==> config.mk <==
export PLATFORM = asap7
export DESIGN_NAME = fetch_stage
export DESIGN_NICKNAME = d
export VERILOG_FILES = /design/src/rtl/fetch_stage.sv
export SDC_FILE = /design/constraint.sdc
export NUM_CORES = 1
export LEC_CHECK = 0
export ABC_AREA = 1
export BUFFER_PORTS_ARGS = -buffer_cell BUFx4_ASAP7_75t_R
export CAP_MARGIN = 40
export CELL_PAD_IN_SITES_DETAIL_PLACEMENT = 0
export CELL_PAD_IN_SITES_GLOBAL_PLACEMENT = 1
export CORE_ASPECT_RATIO = 1.25
export CORE_UTILIZATION = 44
export CORNER = TC
export DETAILED_ROUTE_END_ITERATION = 6
export PLACE_DENSITY = 0.88
export SETUP_SLACK_MARGIN = 5.0
export SYNTH_ARGS = -nofsm -noshare
export SYNTH_HDL_FRONTEND = slang
export SYNTH_SLANG_ARGS = --single-unit
==> constraint.sdc <==
# times in ps, capacitances in fF
create_clock -name clk -period 525 [get_ports clk]
set_clock_uncertainty 10 [all_clocks]
set_input_delay 105 -clock clk [delete_from_list [all_inputs] [get_ports clk]]
set_output_delay 105 -clock clk [all_outputs]
set_load 2 [all_outputs]
==> src/rtl/fetch_stage.sv <==
// fetch_stage: MIPS instruction-fetch stage owning the PC and the IF/ID pipeline register
// Ports: clk, rst (async, active-high); imem_addr (word address = pc[31:2]) / imem_data
//   (single-cycle combinational read); stall, flush, redirect_valid, redirect_pc control inputs;
//   pc, if_id_instr, if_id_pc_plus4, if_id_valid registered outputs.
// Optional FETCH_PERF_EN adds perf_fetch_cnt (valid captures) and perf_stall_cnt (pure stalls).
module fetch_stage #(
  parameter logic [31:0] RESET_PC  = 32'h0000_0000,
  parameter logic [31:0] NOP_INSTR = 32'h0000_0000
) (
  input  logic        clk,
  input  logic        rst,
  output logic [29:0] imem_addr,
  input  logic [31:0] imem_data,
  input  logic        stall,
  input  logic        flush,
  input  logic        redirect_valid,
  input  logic [31:0] redirect_pc,
  output logic [31:0] pc,
  output logic [31:0] if_id_instr,
  output logic [31:0] if_id_pc_plus4,
  output logic        if_id_valid
`ifdef FETCH_PERF_EN
  ,
  output logic [31:0] perf_fetch_cnt,
  output logic [31:0] perf_stall_cnt
`endif
);
  logic [31:0] pc_plus4;
  logic        bubble;
  logic        capture;
  logic        unused_low;
  assign imem_addr  = pc[31:2];
  assign pc_plus4   = pc + 32'd4;
  // A redirect means the word fetched this cycle is wrong-path, so it is squashed like a flush.
  assign bubble     = flush | redirect_valid;
  assign capture    = !bubble && !stall;
  assign unused_low = ^redirect_pc[1:0];
  always_ff @(posedge clk or posedge rst)
    if (rst) pc <= RESET_PC;
    else pc <= redirect_valid ? {redirect_pc[31:2], 2'b00} : stall ? pc : pc_plus4;
  always_ff @(posedge clk or posedge rst)
    if (rst) begin
      if_id_instr    <= NOP_INSTR;
      if_id_pc_plus4 <= 32'd0;
      if_id_valid    <= 1'b0;
    end else if (bubble) begin
      if_id_instr    <= NOP_INSTR;
      if_id_pc_plus4 <= 32'd0;
      if_id_valid    <= 1'b0;
    end else if (capture) begin
      if_id_instr    <= imem_data;
      if_id_pc_plus4 <= pc_plus4;
      if_id_valid    <= 1'b1;
    end
`ifdef FETCH_PERF_EN
  always_ff @(posedge clk or posedge rst)
    if (rst) begin
      perf_fetch_cnt <= 32'd0;
      perf_stall_cnt <= 32'd0;
    end else begin
      perf_fetch_cnt <= perf_fetch_cnt + {31'd0, capture};
      perf_stall_cnt <= perf_stall_cnt + {31'd0, stall & !bubble};
    end
`else
`endif
endmodule
==> metrics.yaml, run 1 <==
run_status:
  outcome: "finished clean"
floorplan:
  die_h_um: 16.7
  die_w_um: 13.7
  initial_utilization_pct: 44.4
  core_area_um2: 171
  dieArea_um2: 229
  ios: 196
  rows: 54
routing:
  drc: 0
  drt-total-wl_mm: 1.82
  viasPerCell: 6.47
  drt_iter0_drc: 113
  wl_m3_um: 906
  wl_m4_um: 228
  wire_per_inst_um: 2.03
  m2_length_um: 602
  dr_total_vias: 5803
  dr.pass1.iters: 3
  antenna_left: 0
setup_path:
  path_cells: "BUFx4 -> NOR2x1 -> AND2x2 -> INVx2 -> OAI21x1"
  path_delay_family: "buffers and inverters"
  r2r-start: "pc[2]"
  crit_fanout: 41
  crit_cells: 5
  critPathLaunch: "redirect_valid"
  reg2reg_depth: 6
  r2r_setup_slack_ps: 227
  crit_type: "in -> reg"
  crit_arrival_ps: 400
  cp-end-kind: "flip-flop"
  crit_end: "if_id_pc_plus4[27]"
  crit_path_top_delay_cell: "INVx2"
  reg2reg_to: "if_id_pc_plus4[26]"
  required_ps: 561
  start_kind: "input port"
  cp_num_buf_inv: 2
  crit_path_max_incr_delay_ps: 84
min_path:
  hold_class: "in -> async"
clock_network:
  cts_root_buf: "BUFx4"
  cts_setup_buffers: 0
  cts_buffer_depth: 2
  cts_tree: "done"
  ctsResizeCount: 0
  cts_made_buffers: 9
  htree_levels: 3
  hold_buffers: 0
  cts.sinks: 93
  worstSkewPairLatency_ps: 68
  path_clk_slew_ps: 32
synth:
  synth_warnings: 1
  synth_cell_types: 30
  netlist_area_um2: 75.9
  synth_seq_cells: 93
  syn_inst: 539
  yosysSeqAreaShare_pct: 46.5
  syn_avg_cell_area_um2: 0.141
sta:
  setup_viol: 0
  fin_crit_ps: 364
  maxSlewViolCount: 0
  tightest_slew_ps: 197
  max_freq_mhz: 2750
  fin_crit_sh_pct: 69.3
  rsz0062_at_grt: "no"
  hold_viol: 0
  relSlewSlack_pct: 38.6
  finalSetupTns_ps: 0
cells_and_area:
  area_growth_pct: 34.5
  final_cell_mix: "BUFx4, INVx1, DFFASRHQNx1, TIEHIx1, NAND2x1"
  nets: 853
  stdcell_area_um2: 102
  instances_no_fill: 897
  antenna_cells: 0
  fin_util_pct: 59.8
  layout_commonest_cell: "BUFx4"
  drive_above_1_share_pct: 31.7
power_and_ir_drop:
  netSwitchingFraction_pct: 40.1
  leakagePower_nw: 72.7
  p_seq_share_pct: 38.2
  power_frac_comb_pct: 31.4
  p_sw_mw: 0.170
  p_clk_share_pct: 30.3
  power_mw: 0.425
  powerDensity_nw_per_um2: 4160
  intPower_mw: 0.254
  ir_drop_mv: 1.35
place:
  post-dp-hpwl_mm: 1.42
  place_inst: 880
  dpl_cell_area_um2: 98.9
  gp_congestion: 0.571
  io_buffers: 189
global_route:
  grt_max_degree: 60
  grt_pass1_vias: 5712
  grt_pass1_wl_mm: 2.91
  grt_overflow_total: 0
  track_usage_pct: 9.85
job:
  drv_cap: 0
-- cells by family (layout without fill, tap and decap cells) --
kind of cell | after synthesis | count (layout) | share of synthesized area (%)
flip-flops | 93 | 93 | 46.5
buffers and inverters | 161 | 316 | 11.6
other | 2 | 97 | 0.115
AND/OR/NAND/NOR | 136 | 136 | 17.1
XOR/XNOR | 15 | 15 | 3.19
AO/OA/AOI/OAI | 132 | 132 | 21.6
-- per-layer routing --
layer,part of all wire [%],up-vias,global-route usage [%]
M7,0,-,0
M6,0,2,0
M4,13,99,5.00
M5,4.7,2,3.50
M1,-,2112,-
M3,50,423,20.4
M2,33,3165,19.5
-- synthesized netlist by cell type --
cell         number  area share [%]
AO31x2            1            0.31
AOI22x1          23             4.4
OAI21x1          40             6.1
AOI21x1           4            0.61
NOR2x2            3            0.58
OR3x1             2            0.23
BUFx3             2            0.23
AO22x1            6             1.0
NAND2x2           4            0.77
NAND3x1           5             1.1
XOR2x2           14             3.0
INVx2             4            0.31
OAI22x1           9             1.7
TIEHIx1           1           0.058
NOR2x1           44             5.1
NAND2x1          61             7.0
AND2x2           10             1.2
NOR3x1            4            0.85
XOR2x1            1            0.23
AO32x1           36             5.5
OA21x2            1            0.13
AO221x1           2            0.38
AO21x1            9             1.0
AND3x1            3            0.35
INVx1           101             5.8
DFFASRHQNx1      93              46
TIELOx1           1           0.058
AO221x2           1            0.21
BUFx4f            1            0.15
BUFx2            53             5.1
-- flip-flops by register name, summed over array words and instances, names as in the netlist --
signal          count
pc                 30
if_id_instr        32
if_id_valid         1
if_id_pc_plus4     30
-- worst reg2reg max path: cells and delay by family, from the launching register on --
family	cells	stage delay, ps
xor+xnor	1	35
flops	1	81
simple gates	4	140
compound gates	1	12
-- metrics by stage --
step | setup slack (ps) | hold WS, ps
finish | 161 | 38.0
global route | 148 | 34.4
CTS | 166 | 36.8
detailed placement | 92.8 | 48.4
global placement | 99.1 | 48.4
floorplan | 164 | 45.5
-- cell type report --
class / count / area [um^2]
tie: 97 / 4.24
multi-input combinational: 283 / 31.7
tap: 108 / 3.15
clock buffer: 9 / 0.919
clock inverter: 7 / 1.88
inverter: 105 / 4.68
timing repair buffer: 195 / 20.2
sequential: 93 / 35.3
fill: 928 / 68.8
-- how the worst min path moves through the flow --
stage | cells after the start | slack, ps | to | from
after floorplan | 1 | 46 | if_id_pc_plus4[6] | if_id_pc_plus4[6]
after global placement | 1 | 48 | if_id_pc_plus4[6] | if_id_pc_plus4[6]
after detailed placement | 1 | 48 | if_id_pc_plus4[6] | if_id_pc_plus4[6]
after CTS | 2 | 37 | if_id_pc_plus4[6] | flush
after global routing | 2 | 34 | if_id_pc_plus4[6] | flush
final | 2 | 38 | if_id_pc_plus4[26] | rst
-- power by group through the flow --
stage	clock network (mW)	logic [mW]	registers [mW]
final	0.129	0.134	0.162
after global routing	0.137	0.140	0.163
after CTS	0.130	0.133	0.163
after detailed placement	0	0.133	0.167
after global placement	0	0.132	0.167
after floorplan	0	0.0856	0.166
Power figures use the tool's default switching activity.
==> inputs of run 2 (changes only) <==
--- a/config.mk
+++ b/config.mk
@@ -11,10 +11,10 @@
 export CELL_PAD_IN_SITES_DETAIL_PLACEMENT = 0
 export CELL_PAD_IN_SITES_GLOBAL_PLACEMENT = 1
 export CORE_ASPECT_RATIO = 1.25
-export CORE_UTILIZATION = 44
+export CORE_UTILIZATION = 41
 export CORNER = TC
 export DETAILED_ROUTE_END_ITERATION = 6
-export PLACE_DENSITY = 0.88
+export PLACE_DENSITY = 0.83
 export SETUP_SLACK_MARGIN = 5.0
 export SYNTH_ARGS = -nofsm -noshare
 export SYNTH_HDL_FRONTEND = slang
==> constraint.sdc (replaced) <==
# times in ps, capacitances in fF
create_clock -name clk -period 340 [get_ports clk]
set_clock_uncertainty 10 [all_clocks]
set_input_delay 68 -clock clk [delete_from_list [all_inputs] [get_ports clk]]
set_output_delay 68 -clock clk [all_outputs]
set_load 2 [all_outputs]
==> metrics.yaml, run 2 (same netlist as run 1, synthesis figures left out) <==
setup_path:
  r2r-start: "pc[2]"
  critPathLaunch: "pc[6]"
  r2r_setup_slack_ps: 44  # -183 ps
  crit_path_max_incr_delay_ps: 84  # about the same
  start_kind: "flip-flop"
  path_cells: "INVx1 -> BUFx4"
  crit_type: "reg -> out"
  crit_fanout: 5  # -88%
  required_ps: 262  # -299 ps
  crit_arrival_ps: 226  # -174 ps
  cp-end-kind: "primary output"
  crit_path_top_delay_cell: "DFFASRHQNx1"
floorplan:
  die_w_um: 14.2  # +3.1%
  core_area_um2: 183  # +7.0%
  dieArea_um2: 244  # +6.3%
  die_h_um: 17.2  # +3.2%
  rows: 56  # +3.7%
  ios: 196  # unchanged
  initial_utilization_pct: 41.5  # -2.9 points
routing:
  dr.pass1.iters: 3  # unchanged
  drc: 0  # unchanged
  drt_iter0_drc: 116  # +2.7%
  viasPerCell: 6.42  # -0.70%
  drt-total-wl_mm: 1.86  # +2.1%
  wire_per_inst_um: 2.06  # +1.1%
  antenna_left: 0  # unchanged
  dr_total_vias: 5820  # +0.29%
cells_and_area:
  largest_register: "if_id_instr"
  n_fill_cell: 994  # +7.1%
  final_cell_mix: "BUFx4, INVx1, DFFASRHQNx1, TIEHIx1, NAND2x1"
  antenna_cells: 0  # unchanged
  seqCellArea_um2: 35.3  # unchanged
  layout_commonest_cell: "BUFx4"
  reg_top3: "if_id_instr (32), if_id_pc_plus4 (30), pc (30)"
  drive_above_1_share_pct: 32.1  # +0.43 points
  nets: 858  # +0.59%
  area_growth_pct: 34.3
  largest_reg_flops: 32  # unchanged
  multi_input_area_um2: 31.7  # unchanged
  stdcell_area_um2: 102  # -0.17%
place:
  gp_congestion: 0.575  # +0.79%
  dpl_cell_area_um2: 99.4  # +0.59%
  post-dp-hpwl_mm: 1.45  # +2.7%
  io_buffers: 189  # unchanged
power_and_ir_drop:
  ir_drop_mv: 2.09  # +55%
  netSwitchingFraction_pct: 39.9  # -0.17 points
  leakagePower_nw: 72.7  # about the same
  p_sw_mw: 0.259  # +52%
  intPower_mw: 0.390  # +53%
  powerDensity_nw_per_um2: 6370  # +53%
  power_frac_comb_pct: 31.8  # +0.4 points
  p_seq_share_pct: 38.6  # +0.4 points
  p_clk_share_pct: 29.7  # -0.6 points
clock_network:
  htree_levels: 3  # unchanged
  worstSkewPairLatency_ps: 68  # about the same
  cts_made_buffers: 9  # unchanged
  ctsResizeCount: 0  # unchanged
  cts.sinks: 93  # unchanged
  path_clk_slew_ps: 32  # about the same
  cts_root_buf: "BUFx4"
  cts_tree: "done"
  cts_buffer_depth: 2  # unchanged
sta:
  finalSetupTns_ps: 0  # unchanged
  maxSlewViolCount: 0  # unchanged
  max_freq_mhz: 3280
  tightest_slew_ps: 131  # -66.1 ps
  relSlewSlack_pct: 59.2  # +21 points
  fin_crit_sh_pct: 89.6
  hold_viol: 0  # unchanged
  fin_crit_ps: 304
  rsz0062_at_grt: "no"
  setup_viol: 0  # unchanged
global_route:
  grt_max_degree: 72  # +20%
  grt_pass1_vias: 5604  # -1.9%
  track_usage_pct: 9.29  # -0.55 points
  grt_overflow_total: 0  # unchanged
  grt_pass1_wl_mm: 2.86  # -1.8%
min_path:
  hold_class: "in -> reg"
  min_from: "imem_data[9]"
run_status:
  outcome: "finished clean"
job:
  drv_cap: 0  # unchanged
## run 2: path summary, 6_finish.rpt
| path | end | depth (start not counted) |
|---|---|---|
| max in group asynchronous | if_id_valid | 4 |
| min in group asynchronous | if_id_instr[31] | 3 |
| max | imem_addr[4] | 2 |
| min | if_id_instr[9] | 2 |
| min reg2reg | if_id_pc_plus4[6] | 1 |
| max reg2reg | if_id_pc_plus4[26] | 6 |
## run 2: timing repair
action / 4_1_cts / 5_1_grt
setup buffers: 0 / 0
hold buffers: 0 / 2
endpoints found under the hold margin: 0 / 2
## run 2: area by class of cell
class                           instances  share of cell area, %
Inverter                              105                   4.59
Tap cell                              112                   3.20
Multi-Input combinational cell        283                   31.1
Timing Repair Buffer                  200                   20.0
Sequential cell                        93                   34.6
Clock inverter                          7                   1.39
Clock buffer                            9                  0.901
Tie cell                               97                   4.16
## run 2: stage by stage
step	cells	setup WS (ps)	util [%]	total power, mW	hold slack (ps)
after floorplan	634	16.5	-	0.388	45.5
after global placement	888	44.8	54.4	0.463	48.2
after detailed placement	888	38.7	54.4	0.465	48.0
after CTS	904	33.9	55.6	0.653	1.90
after global routing	906	27.1	55.7	0.673	4.69
final	906	35.5	55.7	0.650	11.0
## run 2: layer usage
layer / global-route usage, % / up-vias / wire length (um)
M4: 5.33 / 93 / 249
M6: 0 / 0 / 0
M3: 18.6 / 388 / 910
M7: 0 / - / 0
M5: 3.40 / 0 / 86
M2: 18.5 / 3217 / 616
M1: - / 2122 / -
## run 2: worst max-delay path, delay by kind of cell, from the launching register on
family / cells / cell delay (ps)
buffers and inverters: 2 / 74
flip-flops: 1 / 84
## run 2: power groups by stage
stage               sequential, mW  combinational [mW]  clock (mW)
floorplan                    0.256               0.132           0
global placement             0.258               0.205           0
detailed placement           0.258               0.207           0
CTS                          0.251               0.207       0.195
global route                 0.252               0.216       0.205
finish                       0.251               0.206       0.193
